<file path="src/rtl/pixel_lfsr_decoder.sv">
// Column-side pixel readout decoder: accepts one raw pixel word, pulses the pixel
// clear line, and converts the LFSR-coded fields to binary by stepping reference LFSRs.
module pixel_lfsr_decoder #(
    parameter int CLR_CYCLES = 1,
    parameter int EARLY_EXIT = 1
) (
    input  logic       clk_40MHz,
    input  logic       rst,
    input  logic       in_valid,
    output logic       in_ready,
    input  logic       shutter_mode,
    input  logic [7:0] tot_code,
    input  logic [4:0] ftoa_code,
    input  logic [8:0] ts_code,
    output logic       pixel_clear,
    output logic       out_valid,
    input  logic       out_ready,
    output logic       mode_out,
    output logic [7:0] tot_bin,
    output logic [4:0] ftoa_bin,
    output logic [8:0] ts_bin,
    output logic [5:0] hit_cnt,
    output logic [2:0] err
);

    typedef enum logic [1:0] {IDLE, CAPTURE, SEARCH, DONE} state_t;

    state_t     state_q;
    logic [1:0] clrCnt_q;
    logic [7:0] k_q;
    logic [7:0] totRef_q;
    logic [4:0] ftoaRef_q;
    logic [5:0] hitRef_q;
    logic       mode_q;
    logic [7:0] totCode_q;
    logic [4:0] ftoaCode_q;
    logic [8:0] tsCode_q;
    logic       totFound_q, ftoaFound_q, hitFound_q;
    logic [7:0] totRes_q;
    logic [4:0] ftoaRes_q;
    logic [5:0] hitRes_q;
    logic       inReady_q, pixelClear_q, outValid_q, modeOut_q;
    logic [7:0] totBin_q;
    logic [4:0] ftoaBin_q;
    logic [8:0] tsBin_q;
    logic [5:0] hitCnt_q;
    logic [2:0] err_q;

    logic       totMatch_d, ftoaMatch_d, hitMatch_d;
    logic       totFound_d, ftoaFound_d, hitFound_d;
    logic [7:0] totRes_d;
    logic [4:0] ftoaRes_d;
    logic [5:0] hitRes_d;
    logic       searchExit_d;

    function automatic logic [7:0] totStep(input logic [7:0] r);
        return {r[6:0], ~(r[7] ^ r[5] ^ r[4] ^ r[3])};
    endfunction

    function automatic logic [4:0] ftoaStep(input logic [4:0] r);
        return {r[3:0], ~(r[4] ^ r[2])};
    endfunction

    function automatic logic [5:0] hitStep(input logic [5:0] r);
        return {r[4:0], ~(r[5] ^ r[4])};
    endfunction

    // Short LFSRs alias after their period, so only the first lap may match.
    always_comb begin
        totMatch_d   = ~totFound_q & (totRef_q == totCode_q);
        ftoaMatch_d  = ~ftoaFound_q & (k_q < 8'd31) & (ftoaRef_q == ftoaCode_q);
        hitMatch_d   = ~hitFound_q & (k_q < 8'd63) & (hitRef_q == tsCode_q[7:2]);
        totFound_d   = totFound_q | totMatch_d;
        ftoaFound_d  = ftoaFound_q | ftoaMatch_d;
        hitFound_d   = hitFound_q | hitMatch_d;
        totRes_d     = totMatch_d ? k_q : totRes_q;
        ftoaRes_d    = ftoaMatch_d ? k_q[4:0] : ftoaRes_q;
        hitRes_d     = hitMatch_d ? k_q[5:0] : hitRes_q;
        searchExit_d = (k_q == 8'd254);
        if (EARLY_EXIT != 0) begin
            if (mode_q ? hitFound_d : (totFound_d & ftoaFound_d)) begin
                searchExit_d = 1'b1;
            end
        end
    end

    always_ff @(posedge clk_40MHz) begin
        if (rst) begin
            state_q      <= IDLE;
            clrCnt_q     <= '0;
            k_q          <= '0;
            totRef_q     <= '0;
            ftoaRef_q    <= '0;
            hitRef_q     <= '0;
            mode_q       <= 1'b0;
            totCode_q    <= '0;
            ftoaCode_q   <= '0;
            tsCode_q     <= '0;
            totFound_q   <= 1'b0;
            ftoaFound_q  <= 1'b0;
            hitFound_q   <= 1'b0;
            totRes_q     <= '0;
            ftoaRes_q    <= '0;
            hitRes_q     <= '0;
            inReady_q    <= 1'b1;
            pixelClear_q <= 1'b0;
            outValid_q   <= 1'b0;
            modeOut_q    <= 1'b0;
            totBin_q     <= '0;
            ftoaBin_q    <= '0;
            tsBin_q      <= '0;
            hitCnt_q     <= '0;
            err_q        <= '0;
        end else begin
            case (state_q)
                IDLE: begin
                    if (in_valid) begin
                        mode_q       <= shutter_mode;
                        totCode_q    <= tot_code;
                        ftoaCode_q   <= ftoa_code;
                        tsCode_q     <= ts_code;
                        inReady_q    <= 1'b0;
                        pixelClear_q <= 1'b1;
                        clrCnt_q     <= 2'(CLR_CYCLES - 1);
                        state_q      <= CAPTURE;
                    end
                end
                CAPTURE: begin
                    totRef_q    <= 8'h00;
                    ftoaRef_q   <= 5'b00001;
                    hitRef_q    <= 6'h00;
                    k_q         <= 8'd0;
                    totFound_q  <= 1'b0;
                    ftoaFound_q <= 1'b0;
                    hitFound_q  <= 1'b0;
                    totRes_q    <= '0;
                    ftoaRes_q   <= '0;
                    hitRes_q    <= '0;
                    if (clrCnt_q == 2'd0) begin
                        pixelClear_q <= 1'b0;
                        state_q      <= SEARCH;
                    end else begin
                        clrCnt_q <= clrCnt_q - 2'd1;
                    end
                end
                SEARCH: begin
                    totFound_q  <= totFound_d;
                    ftoaFound_q <= ftoaFound_d;
                    hitFound_q  <= hitFound_d;
                    totRes_q    <= totRes_d;
                    ftoaRes_q   <= ftoaRes_d;
                    hitRes_q    <= hitRes_d;
                    totRef_q    <= totStep(totRef_q);
                    ftoaRef_q   <= ftoaStep(ftoaRef_q);
                    hitRef_q    <= hitStep(hitRef_q);
                    k_q         <= k_q + 8'd1;
                    // Fields not used by the captured mode report zero and no error.
                    if (searchExit_d) begin
                        modeOut_q  <= mode_q;
                        totBin_q   <= (!mode_q && totFound_d) ? totRes_d : 8'd0;
                        ftoaBin_q  <= (!mode_q && ftoaFound_d) ? ftoaRes_d : 5'd0;
                        tsBin_q    <= mode_q ? 9'd0 : tsCode_q;
                        hitCnt_q   <= (mode_q && hitFound_d) ? hitRes_d : 6'd0;
                        err_q      <= {mode_q & ~hitFound_d,
                                       ~mode_q & ~ftoaFound_d,
                                       ~mode_q & ~totFound_d};
                        outValid_q <= 1'b1;
                        state_q    <= DONE;
                    end
                end
                DONE: begin
                    if (out_ready) begin
                        outValid_q <= 1'b0;
                        inReady_q  <= 1'b1;
                        state_q    <= IDLE;
                    end
                end
                default: state_q <= IDLE;
            endcase
        end
    end

    // Handshake and clear lines fall as soon as reset is seen, not one edge later.
    assign in_ready    = inReady_q & ~rst;
    assign pixel_clear = pixelClear_q & ~rst;
    assign out_valid   = outValid_q & ~rst;
    assign mode_out    = modeOut_q;
    assign tot_bin     = totBin_q;
    assign ftoa_bin    = ftoaBin_q;
    assign ts_bin      = tsBin_q;
    assign hit_cnt     = hitCnt_q;
    assign err         = err_q;

endmodule

</file>
<file path="config.mk">
export PLATFORM = asap7
export DESIGN_NAME = pixel_lfsr_decoder
export DESIGN_NICKNAME = d
export VERILOG_FILES = /design/src/rtl/pixel_lfsr_decoder.sv
export SDC_FILE = /design/constraint.sdc
export NUM_CORES = 1
export LEC_CHECK = 0
export ABC_AREA = 1
export BUFFER_PORTS_ARGS = -buffer_cell BUFx2_ASAP7_75t_R
export CAP_MARGIN = 25
export CORE_MARGIN = 1.2
export CORE_UTILIZATION = 40
export CORNER = WC
export DETAILED_ROUTE_END_ITERATION = 10
export PLACE_DENSITY = 0.71
export SLEW_MARGIN = 10
export SYNTH_ARGS = -nofsm -noshare
export SYNTH_HDL_FRONTEND = slang
export SYNTH_SLANG_ARGS = --single-unit
export TNS_END_PERCENT = 50
</file>
<file path="constraint.sdc">
# times in ps, capacitances in fF
create_clock -name clk_40MHz -period 715 [get_ports clk_40MHz]
set_input_delay 143 -clock clk_40MHz [delete_from_list [all_inputs] [get_ports clk_40MHz]]
set_output_delay 143 -clock clk_40MHz [all_outputs]
set_load 1 [all_outputs]
</file>
## After elaboration in Yosys (flattened, before gate mapping)

Cells that the tools add are included.

| storage, ports and cells | value |
|---|---|
| register bits after elaboration | 111 |
| output and inout bits | 35 |

| operators by class | value |
|---|---|
| $add $sub $neg | 2 |
| magnitude comparators | 2 |
| equality and inequality tests | 12 |
| multiplexer cells | 36 |
| bitwise logic cells | 31 |
| reductions and logical operators | 17 |

Operator list:

| operator | count |
|---|---|
| 8-bit one-hot mux with 2 select lines | 3 |
| 6-bit one-hot mux with 2 select lines | 2 |
| 5-bit one-hot mux with 2 select lines | 2 |
| 8-bit two-way mux | 2 |
| 1-bit bitwise AND | 12 |
| 2-bit two-way mux | 6 |
| 6-bit two-way mux | 2 |
| 1-bit one-hot mux with 2 select lines | 6 |
| 3-bit AND reduction | 4 |
| 1-bit inverter | 11 |
| 5-bit two-way mux | 2 |
| 2-bit inequality test (second input constant) | 5 |
| 9-bit two-way mux | 1 |
| 8-bit by 1-bit adder with 8-bit output (second input constant) | 1 |
| 8-bit == test | 1 |
| 8-bit == test (second input constant) | 1 |
| 8-bit by 5-bit < comparator with 1-bit output (second input constant) | 1 |
| 8-bit by 6-bit < comparator with 1-bit output (second input constant) | 1 |
| 1-bit two-way mux | 8 |
| 2-bit one-hot mux with 4 select lines | 1 |
| 2-bit nonzero test | 4 |
| 6-bit == test | 1 |
| 5-bit == test | 1 |
| 1-bit XOR | 5 |
| other kinds (10) | 17 |

## Logic depth before layout (Yosys ltp)

Gate-level depths: netlist of run 1.

| logic depth | value |
|---|---|
| depth in word-level cells | 9 |
| gate-level depth with buffers | 11 |
| depth with buffers taken out | 10 |

## Least setup slack after synthesis of run 1

Ideal clock, no wire load.

| path | value |
|---|---|
| kind | register -> register |
| start | register totRef_q[4] |
| end | register totBin_q[5], in the netlist tot_bin[5] |
| library setup time | 29.9 ps |
| arrival | 430.9 ps |
| data required time | 685.1 ps |
| setup slack | 254.2 ps |
| cell stages (with the launch flop) | 10 |
| path buffers | 1 |
| cell sequence | DFFHQNx1 XNOR2x2 NAND2x1 NOR2x1 NAND3x1 BUFx4f NOR2x1 AOI211x1 NAND2x1 AOI21x1 |

| on the way | value |
|---|---|
| word-level cells in the longest chain between the ends | 7 |

RTL lines:

| element | line | source |
|---|---|---|
| from (decl) | 31 | `logic [7:0] totRef_q;` |
| from (signal assigned) | 153 | `totRef_q <= totStep(totRef_q);` |
| 8-bit == test * | 70 | `totMatch_d = ~totFound_q & (totRef_q == totCode_q);` |
| 1-bit bitwise AND * | 70 |  |
| 1-bit OR | 73 | `totFound_d = totFound_q \| totMatch_d;` |
| 1-bit bitwise AND | 81 | `if (mode_q ? hitFound_d : (totFound_d & ftoaFound_d)) begin` |
| 1-bit two-way mux (2 in series) | 81 |  |
| 2-bit AND reduction (no source line) | -- |  |
| to (signal assigned) | 160 | `totBin_q <= (!mode_q && totFound_d) ? totRes_d : 8'd0;` |
| to (decl) | 43 | `logic [7:0] totBin_q;` |

Every way passes the cells marked *; elsewhere a longest branch is shown, timed or not.
A chain may end at the register's enable or synchronous reset.

## Worst setup path in the final report of run 1

| path | value |
|---|---|
| start | register ftoaRef_q[2] |
| end | register tsBin_q[0], in the netlist ts_bin[0] |

| on the way | value |
|---|---|
| word-level cells in the longest chain between the ends | 7 |

RTL lines:

| element | line | source |
|---|---|---|
| from (decl) | 32 | `logic [4:0] ftoaRef_q;` |
| from (signal assigned) | 154 | `ftoaRef_q <= ftoaStep(ftoaRef_q);` |
| 5-bit == test | 71 | `ftoaMatch_d = ~ftoaFound_q & (k_q < 8'd31) & (ftoaRef_q == ftoaCode_q);` |
| 1-bit bitwise AND | 71 |  |
| 1-bit OR | 74 | `ftoaFound_d = ftoaFound_q \| ftoaMatch_d;` |
| 1-bit bitwise AND | 81 |  |
| 1-bit two-way mux (2 in series) | 81 |  |
| 2-bit AND reduction (no source line) | -- |  |
| to (signal assigned) | 162 | `tsBin_q <= mode_q ? 9'd0 : tsCode_q;` |
| to (decl) | 45 | `logic [8:0] tsBin_q;` |

Every way passes these cells.

==> results summary, run 1 <==
Entering global routing, the biggest net connects 73 pins. The largest buffer count on any clock path is 2. The sequential fraction of the synthesis area came out at 38.1%. The via count of the first global-routing pass came out at 4995. The clock network burns 24.8% of the power.

The flop-to-flop setup slack came out at 171 ps. The relative slew slack came out at 16.4%. Setup violations remaining at the end of the flow were counted as 0. The ratio of routed vias to standard cells came out at 6.55.

Net switching is 33.2% of the power. The area growth from synthesis to layout is 6.92%. The signal on the critical path passes through XNOR2x2 > NAND2x1 > NOR2x1 > AOI21x1 > NOR2x1 > OAI21x1 > BUFx3 > NAND2x1 > AOI21x1.

The power spent charging and discharging nets came out at 129 uW. The floorplan has 53 rows. The share of layout cells above drive strength 1 is 30.4%. The count of unique library cells instantiated by Yosys came out at 27.

The number of nets in the layout came out at 704. The M2 routed wirelength after detailed routing is 592 um. Measured in cells, the most critical reg-to-reg path has a length of 9.

The total power is 389 uW. The post-layout minimum cycle time came out at 544 ps. Registers are responsible for 44.6% of the overall power. The storage element area came out at 32.4 um2.

For the worst setup path, the data arrival time is 620 ps. The achievable clock frequency came out at 1840 MHz. The standby leakage power is 1.12 uW.

The placed instances occupy a cell area of 88.4 um2. The sum of net half-perimeters after detailed placement came out at 1080 um. The worst IR drop on VDD came out at 1.29 mV. The core region area came out at 208 um2. The number of nets in the synthesized netlist is 686. The CTS sink count came out at 111.

The TritonCTS buffer count is 9. For this block, the via count after detailed routing is 5162. After routing, the total negative slack on setup checks comes to 0 ps. The congestion estimate from routability-driven global placement came to 0.521. In this run, synthesis produced a sequential element count of 111. The TritonCTS clock tree is done.

The area enclosed by the die boundary came out at 288 um2. The worst register-to-register path ends at ts_bin[0]. The hold violation count in the final report is 0. The floorplan step set the die height to 17.0 um. For hold timing, the worst endpoint is tsCode_q[8]. With fillers left out, the area of the finished cells amounts to 90.8 um2.

In this run the most critical hold path is launched from ts_code[8]. The share of flip-flops with an asynchronous set or reset came out at 0%. Setup repair after global routing left no endpoint under its margin. The die is 17.0 um wide. The number of DRC markers after the initial detailed-route iteration came out at 57. The slowest stage of the critical path belongs to the cell DFFHQNx1_ASAP7_75t_R. The launch point of the worst reg-to-reg path is ftoaRef_q[2]. The remaining antenna violation count after routing came out at 0.

For the worst setup path, the data required time is 790 ps. The count of warnings emitted by yosys is 1. The overall fraction of global-route tracks in use is 6.29%. The tree is rooted in a BUFx4_ASAP7_75t_R. The sort of element at the end of the critical path is a register. For this block, the routed nets add up to 1450 um of wire. Final hold analysis gives a worst-case slack of 73.0 ps.

The run finished with clean final reports. The DRC violations left came out at 0. The post-detailed-route wirelength per cell came out at 1.84 um.

The number of ports placed on the die boundary came out at 62. Wire segments on M3 add up to 736 um in the final route. In this run the worst hold path is classified as input pin to register. The proportion of power drawn by combinational gates came out at 30.5%. The worst hold path was traced through 2 stages. The slew of the pin with the lowest slew margin came out at 267 ps. Power spread over the standard cell area amounts to 4290 nW/um2. The mean cell area of the mapped netlist is 0.129 um2. The internal cell power came out at 259 uW. The number of hold-repair buffers added at the cts stage came out at 0.

The initial core utilization came out at 40.9%. The number of inserted filler cells in the final layout is 1037. In this run the most used layer during global routing was M2. The kind of critical path is register to register.

Buffers added to address setup during post-CTS repair amount to 0. The number of instances in the synthesized netlist came out at 659. The number of maximum-capacitance constraint violations came out at 0. The repair_antennas step left the layout with diodes totalling 0.

The largest stage delay on the critical path came out at 114 ps. The clock input transition at the sequential cells of the worst setup and hold paths is 48 ps. The fraction of M3 tracks used by global routing is 13.2%. Detailed routing placed a total of 85 um of wire on M4. The M4 track utilization from global routing came out at 2.00%. The count of final max-slew check failures is 0. The final critical-path share of the clock period is 76.1%. The wire length of the first global-routing pass is 2360 um.

After global routing the overflow that remains totals 0. The number of resized instances in the post-cts repair step came out at 0. The worst clock skew is 7.70 ps.

The combined area of all synthesized cells came out at 84.9 um2. The iteration count of the initial detailed-routing pass is 4. Summing all multi-input logic gate instances after layout gives 45.0 um2. Of all nets on the critical path, the largest fanout is 32. The most used flip-flop cell after synthesis is DFFHQNx1_ASAP7_75t_R.

STA classifies the critical path startpoint as a register. The H-tree depth came out at 3. The later pin in the worst-skew pair is clocked with a latency of 99 ps.

The count of input and output buffers came out at 61. The M2 capacity usage during global routing is 13.7%.
==> how the worst max path moves through the flow <==
stage / startpoint / end / slack (ps) / cells after the start
2_1_floorplan: totRef_q[4] / tot_bin[5] / 254 / 9
3_3_place_gp: totRef_q[4] / totRes_q[0] / 194 / 7
3_5_place_dp: ftoaRef_q[2] / ts_bin[0] / 184 / 9
4_1_cts: ftoaRef_q[2] / ts_bin[0] / 173 / 9
5_1_grt: k_q[0] / err[1] / 144 / 10
6_report: ftoaRef_q[2] / ts_bin[0] / 171 / 9
==> kinds of logic (layout without fill, tap and decap cells) <==
group,after synthesis,after routing,share of synthesized area (%)
and+or+nand+nor,231,231,24.8
AOI/OAI and AO/OA,159,159,22.1
buffers and inverters,126,149,8.96
DFF,111,111,38.1
xor gates and xnor gates,32,32,6.04
==> power groups by stage <==
stage	clock network, uW	registers, uW	logic (uW)
floorplan	0	179	113
detailed placement	0	180	119
global route	102	175	125
finish	96.7	174	119
CTS	97.7	174	119
global placement	0	180	117
==> layout by cell type, fill, tap and decap left out <==
cell	count
OA211x2_ASAP7_75t_R	29
NOR2x1_ASAP7_75t_R	71
BUFx6f_ASAP7_75t_R	1
AO21x1_ASAP7_75t_R	16
OR3x1_ASAP7_75t_R	2
INVx1_ASAP7_75t_R	61
AOI21x1_ASAP7_75t_R	44
NOR3x1_ASAP7_75t_R	1
AO22x1_ASAP7_75t_R	1
INVx3_ASAP7_75t_R	1
AOI221x1_ASAP7_75t_R	1
OAI21x1_ASAP7_75t_R	11
BUFx10_ASAP7_75t_R	4
INVx2_ASAP7_75t_R	3
BUFx4_ASAP7_75t_R	9
NAND2x1_ASAP7_75t_R	109
DFFHQNx1_ASAP7_75t_R	111
BUFx24_ASAP7_75t_R	1
AO32x1_ASAP7_75t_R	2
BUFx2_ASAP7_75t_R	63
BUFx4f_ASAP7_75t_R	1
INVx5_ASAP7_75t_R	1
AOI211x1_ASAP7_75t_R	9
NAND3x1_ASAP7_75t_R	10
AND3x1_ASAP7_75t_R	7
OAI22x1_ASAP7_75t_R	17
XOR2x2_ASAP7_75t_R	12
OA21x2_ASAP7_75t_R	29
BUFx3_ASAP7_75t_R	4
AND4x1_ASAP7_75t_R	2
XNOR2x2_ASAP7_75t_R	20
AND2x2_ASAP7_75t_R	29
==> state kept, by name, indices dropped and copies added (netlist names), 6 cells and up <==
register,count
tsCode_q,9
totRef_q,8
tot_bin,8
k_q,8
hitRes_q,6
hit_cnt,6
totCode_q,8
totRes_q,8
hitRef_q,6
ts_bin,9
==> cell usage after synthesis (3+ instances only) <==
cell | n | area (um2)
AND2x2_ASAP7_75t_R | 29 | 2.54
AND3x1_ASAP7_75t_R | 7 | 0.612
AO21x1_ASAP7_75t_R | 16 | 1.40
AOI211x1_ASAP7_75t_R | 9 | 1.57
AOI21x1_ASAP7_75t_R | 44 | 5.13
BUFx2_ASAP7_75t_R | 54 | 3.94
BUFx3_ASAP7_75t_R | 3 | 0.262
BUFx6f_ASAP7_75t_R | 3 | 0.437
DFFHQNx1_ASAP7_75t_R | 111 | 32.4
INVx1_ASAP7_75t_R | 64 | 2.80
NAND2x1_ASAP7_75t_R | 109 | 9.54
NAND3x1_ASAP7_75t_R | 10 | 1.60
NOR2x1_ASAP7_75t_R | 71 | 6.21
OA211x2_ASAP7_75t_R | 29 | 3.38
OA21x2_ASAP7_75t_R | 29 | 2.96
OAI21x1_ASAP7_75t_R | 11 | 1.28
OAI22x1_ASAP7_75t_R | 17 | 2.48
XNOR2x2_ASAP7_75t_R | 20 | 3.21
XOR2x2_ASAP7_75t_R | 12 | 1.92
==> layer usage <==
metal,part of all wire (%),vias up
M7,0,-
M2,41,2791
M6,0,0
M1,-,2135
M4,5.9,45
M3,51,191
M5,2.6,0
==> worst max-delay path, delay by kind of cell, from the launching register on <==
family / cells / cell delay (ps)
flops: 1 / 114
compound gates: 3 / 95
buf+inv: 1 / 91
xor+xnor: 1 / 70
simple gates: 4 / 128
==> through the flow <==
step	util (%)	instances	worst slack (ps)
after floorplan	-	659	254
after global placement	42.5	772	194
after detailed placement	42.5	772	184
after CTS	43.7	788	173
after global routing	43.7	788	144
final	43.7	788	171
==> layout make-up <==
type | count | area share [%]
Tap cell | 106 | 3.40
Sequential cell | 111 | 35.6
Multi-Input combinational cell | 422 | 49.5
Inverter | 65 | 3.21
Clock inverter | 1 | 0.112
Clock buffer | 15 | 2.52
Timing Repair Buffer | 68 | 5.60
(Power assumes the default switching activity.)
==> run 2, diff against run 1 <==
Settings changed: PLACE_DENSITY 0.71 to 0.74.
Clock period 715 ps to 480 ps, I/O delays scaled along.
==> run 2 against run 1 <==
Effect of this change:
- clock skew shrank 0.32 ps
- critical path type unchanged
- largest cell class unchanged
- clock power grew 40%
- non-clock buffer count grew 43
- wire length shrank 4.3%
- power grew 49%
- via count grew 0.95%
- utilization grew 1.6 points
==> results summary, run 2 (synthesis results as in run 1) <==
The number of maximum-capacitance constraint violations is 0. Setup violations remaining at the end of the flow were counted as 0. The detailed-route wire length is 1390 um.

The proportion of power drawn by combinational gates is 32.5%. The gate family responsible for the most delay along the worst path is simple AND/OR/NAND/NOR gates. The top cell types in the final layout, fill and taps aside, are DFFHQNx1_ASAP7_75t_R, NAND2x1_ASAP7_75t_R, BUFx2_ASAP7_75t_R. The largest buffer count on any clock path is 2. The setup TNS is 0 ps.

The hold violation count in the final report came out at 0. The H-tree depth came out at 3. After layout, the minimum clock period comes to 463 ps. The maximum number of pins on one net before global-route repair came out at 48. The cell row count is 53. The CTS sink count came out at 111. The worst clock skew is 7.38 ps.

The total area of multi-input combinational cells came out at 45.0 um2. On the critical path, the stage with the largest delay is an instance of DFFHQNx1_ASAP7_75t_R. The number of DRC markers after the initial detailed-route iteration came out at 104. The final estimated routing congestion in global placement is 0.533. Setup repair after global routing could not meet its margin everywhere.

The wire length of the first global-routing pass came out at 2280 um. The kind of launch point of the worst setup path is a register. The initial core utilization came out at 40.9%. The kind of critical path is register to register.

In this run the static leakage power is 1.19 uW. TritonCTS built the clock tree. The slew of the pin with the lowest slew margin is 211 ps.

The DRC violations left is 0. The die height came out at 17.0 um. The power spent charging and discharging nets is 191 uW. The count of final max-slew check failures was 0.

Once detail routing completed, the nets flagged for antenna violations numbered 0. The post-detailed-route wirelength per cell came out at 1.67 um. The relative slew slack came out at 34.1%. Using the TritonRoute via totals, the vias-per-cell ratio works out to 6.28. The maximum fanout along the worst path is 8. The final critical-path share of the clock period is 96.5%.

The via count of the first global-routing pass is 4796. Buffers inserted to repair hold after CTS numbered 0. The share of layout cells above drive strength 1 came out at 34.4%.

The signal arrival time at the worst endpoint is 543 ps. The cell sitting at the root of the clock tree is a BUFx4_ASAP7_75t_R. The share of power burned in the clock network is 23.3%. The area enclosed by the die boundary came out at 288 um2. The clock latency at the later pin of the worst-skew pair is 99 ps. The largest stage delay on the critical path came out at 90 ps. The final layout contains 747 nets.

The overall overflow remaining after global route is 0. Clock-pin slew was measured on the worst setup and hold paths at 43 ps. The count of input and output buffers is 61. The final worst hold slack is 21.6 ps. The sum of net half-perimeters after detailed placement came out at 1050 um. Derived from the worst setup path, the maximum achievable clock frequency is 2160 MHz. The cell seen most often among critical-path stages is NAND2x1_ASAP7_75t_R. 62 I/O pins were placed. The worst setup path is captured at a register. The sequential fraction of design power came out at 44.2%. The area growth from synthesis to layout is 10.8%.

The worst IR drop on VDD came out at 1.51 mV. The required time of the critical path is 559 ps. The run finished with clean final reports.

The region available for standard cell placement spans 208 um2. The power density normalized to cell area is 6160 nW/um2. Across the whole layout, storage elements account for 32.4 um2. The total number of vias came out at 5211. The repair_antennas step left the layout with diodes totalling 0. The number of inserted filler cells in the final layout is 1061. Of the total power, the share spent switching nets is 33.0%. Leaving out fill and tap cells, the most frequent cell in the layout is DFFHQNx1_ASAP7_75t_R. The horizontal die dimension came out at 17.0 um. The tightest min-delay check is of the input pin to register type. Walking the worst path, the cells encountered are NOR2x1 > NAND2x1 > NOR2x1 > AND2x2 > INVx1 > NAND2x1 > BUFx2 > NAND2x1 > AO21x1 > AND2x2.

The internal cell power came out at 387 uW. Together, buffers and inverters on the worst path number 2. The TritonCTS buffer count is 9. The overall fraction of global-route tracks in use is 6.10%.

The iteration count of the initial detailed-routing pass came out at 4.
run 2: through the flow:
step	worst slack, ps	cell area (um2)	std cells	utilization (%)	total power (uW)
after floorplan	19.2	84.9	659	-	433
after global placement	27.6	91.7	813	44.1	454
after detailed placement	21.4	91.7	813	44.1	454
after CTS	9.35	93.9	828	45.2	582
after global routing	-0.781	94.1	830	45.3	600
final	16.8	94.1	830	45.3	580
run 2: power by group through the flow:
stage / Clock (uW) / Sequential, uW / Combinational, uW
2_1_floorplan: 0 / 266 / 167
3_3_place_gp: 0 / 266 / 188
6_report: 135 / 256 / 188
3_5_place_dp: 0 / 266 / 188
4_1_cts: 137 / 257 / 189
5_1_grt: 143 / 258 / 199
run 2: cell type report:
cell class,count,share of cell area (%)
inverter,65,3.10
clock buffer,15,2.29
sequential,111,34.4
timing repair buffer,111,9.14
tap,106,3.29
multi-input combinational,422,47.8
run 2: worst paths after layout:
check / startpoint / cells past startpoint / endpoint / slack (ps)
worst min-delay path: rst / 2 / clrCnt_q[0] / 22
worst max register to register: k_q[0] / 10 / hitRes_q[3] / 17
worst min register to register: outValid_q / 1 / outValid_q / 81
worst max-delay path: k_q[0] / 10 / hitRes_q[3] / 17
run 2: repair_timing:
action                                 in CTS  in global routing
setup buffers                               0                  2
setup endpoints to repair                   0                 29
endpoints found under the hold margin       0                  0
gates resized for setup                     0                  2
run 2: metal layers:
layer / wire [um] / share of wire [%] / vias to the layer above / track usage (%)
M1: - / - / 2220 / -
M2: 574 / 41 / 2747 / 14.3
M3: 659 / 47 / 194 / 11.5
M4: 113 / 8.1 / 50 / 2.25
M5: 43 / 3.1 / 0 / 1.73
M6: 0 / 0 / 0 / 0
M7: 0 / 0 / - / 0
==> run 3, diff against run 2 <==
Settings changed: CORE_UTILIZATION 40 to 50, PLACE_DENSITY 0.74 to 0.85.
==> run 3 against run 2 <==
Effect of this change:
- die area down 17%
- clock power decreased by 21%
- first-iteration DRC count shrank 15%
- critical path depth increased by 1
- global-route usage grew 1.2 points
- setup slack lost 3.8 ps
- sequential power about the same
- critical path type unchanged
- critical endpoint is now ts_bin[7]
==> results summary, run 3 (synthesis results as in run 1) <==
The run finished with clean final reports. The wire length of the first global-routing pass is 2340 um. Headroom to the max-slew limit came out at 30.9%. The slew of the pin with the lowest slew margin came out at 221 ps. The hold violation count in the final report came out at 0.

In the detailed route, the total length drawn on M3 is 729 um. Across the run, the number of max-cap violations was 0. After detailed routing, the number of remaining DRC violations is 0. The final cell area excluding filler cells is 92.8 um2. The worst setup path is launched from a register.

The top cell types in the final layout, fill and taps aside, are DFFHQNx1_ASAP7_75t_R, NAND2x1_ASAP7_75t_R, BUFx2_ASAP7_75t_R. The worst path in the final design needs a cycle of 467 ps, including I/O delays and setup. Setup repair after global routing could not meet its margin everywhere. The standby leakage power came out at 1.17 uW. The remaining antenna violation count after routing is 0. The cell row count came out at 47. The pre-antenna-repair detailed-routing pass consisted of 4 iterations. The number of nets in the layout is 742.

For this block, wires on M2 add up to 532 um. The total number of vias came out at 5341. The root buffer cell chosen for the clock tree is BUFx4_ASAP7_75t_R. Data on the critical path is required at its endpoint by 553 ps. The multi-input combinational cells in the finished layout cover a total of 45.0 um2. The signal arrival time at the worst endpoint is 540 ps. The number of ports placed on the die boundary is 62.

The worst clock skew is 6.56 ps. The worst path uses 97.3% of the clock period. Derived from the worst setup path, the maximum achievable clock frequency is 2140 MHz. The synthesis-to-finish area growth came out at 9.31%. The area enclosed by the die boundary came out at 238 um2.

The share of layout cells above drive strength 1 came out at 33.9%. The antenna cell count came out at 0. The power density normalized to cell area came out at 5940 nW/um2.

The die height came out at 15.4 um. From left edge to right edge, the die measures 15.4 um. The detailed-route wire length is 1440 um. At the end of routability-driven placement, the weighted congestion stood at 0.579. The overall fraction of global-route tracks in use is 7.35%.

The clock latency at the later pin of the worst-skew pair is 98 ps. The CTS sink count came out at 111. The post-detailed-route wirelength per cell is 1.77 um. The commonest non-fill, non-tap cell in the layout is DFFHQNx1_ASAP7_75t_R. The initial core utilization came out at 51.6%.

The number of DRC markers after the initial detailed-route iteration came out at 88. The worst IR drop on VDD is 1.82 mV. The count of input and output buffers came out at 61. Clock-pin slew was measured on the worst setup and hold paths at 43 ps. Clock tree synthesis inserted a total of 9 buffers.

The largest buffer count on any clock path is 2. STA classifies the critical path endpoint as a register. The maximum fanout along the worst path is 10. Across the whole layout, storage elements account for 32.4 um2. The total length of routed M4 wires came out at 129 um. The filler cells instantiated in the layout total 827. The post-route core utilization is 56.4%.

The maximum number of pins on one net before global-route repair came out at 34. The core region area is 164 um2. The final setup violation count came out at 0. The ratio of routed vias to standard cells is 6.57. The placed instances occupy a cell area of 89.8 um2.

The overall overflow remaining after global route is 0. The via count of the first global-routing pass came out at 5159. TritonCTS built the clock tree. The count of final max-slew check failures came out at 0. The critical path is of the register to register type.

The H-tree depth came out at 3. The worst hold path belongs to the class input pin to register. The sum of net half-perimeters after detailed placement came out at 1070 um.
-- run 3: per-stage QoR --
step / total power [uW] / std cells / TNS, ps / worst slack [ps] / hold WS [ps]
floorplan: 433 / 659 / 0 / 19.2 / 77.8
global placement: 447 / 780 / 0 / 18.9 / 80.2
detailed placement: 451 / 780 / 0 / 7.77 / 84.1
CTS: 551 / 798 / 0 / 0.406 / 26.9
global route: 570 / 813 / -12.7 / -3.43 / 22.5
finish: 551 / 813 / 0 / 13.0 / 30.2
-- run 3: final timing paths --
path	startpoint	endpoint	slack (ps)	depth (start not counted)
max	k_q[3]	ts_bin[7]	13	11
min	ts_code[8]	tsCode_q[8]	30	2
max reg2reg	k_q[3]	ts_bin[7]	13	11
min reg2reg	outValid_q	outValid_q	83	1
-- run 3: final cells by class --
| type | count | area share, % |
|---|---|---|
| repair buffers | 106 | 8.97 |
| multi-input cells | 422 | 48.4 |
| flip-flops and latches | 111 | 34.9 |
| well taps | 94 | 2.95 |
| inverters | 65 | 3.14 |
| clock buffers | 15 | 1.65 |
-- run 3: worst max-delay path: stages, from the launching register on --
cell and delay, ps:
DFFHQNx1_ASAP7_75t_R 91, NOR2x1_ASAP7_75t_R 31, NAND2x1_ASAP7_75t_R 31, NOR2x1_ASAP7_75t_R 34, NOR2x1_ASAP7_75t_R 33, AOI21x1_ASAP7_75t_R 36, NOR2x1_ASAP7_75t_R 25, NAND2x1_ASAP7_75t_R 24
AOI21x1_ASAP7_75t_R 37, BUFx4f_ASAP7_75t_R 51, NAND2x1_ASAP7_75t_R 25, AOI21x1_ASAP7_75t_R 19
-- run 3: layer usage --
| metal | share of wire (%) | global-route usage [%] | vias up |
|---|---|---|---|
| M1 | - | - | 2210 |
| M2 | 37 | 15.6 | 2821 |
| M3 | 51 | 15.1 | 258 |
| M4 | 9.0 | 2.42 | 52 |
| M5 | 3.1 | 2.55 | 0 |
| M6 | 0 | 0 | 0 |
| M7 | 0 | 0 | - |
-- run 3: timing repair --
item,in CTS,in global routing
pin swaps,0,5
setup endpoints to repair,4,38
gates resized for setup,0,6
gates cloned,0,1
setup buffers,3,14
hold buffers,0,0
-- run 3: where the power goes --
group	total [uW]	switching (uW)	internal, uW
logic	186	109	76.3
registers	258	15.8	242
clock network	107	64.3	42.6
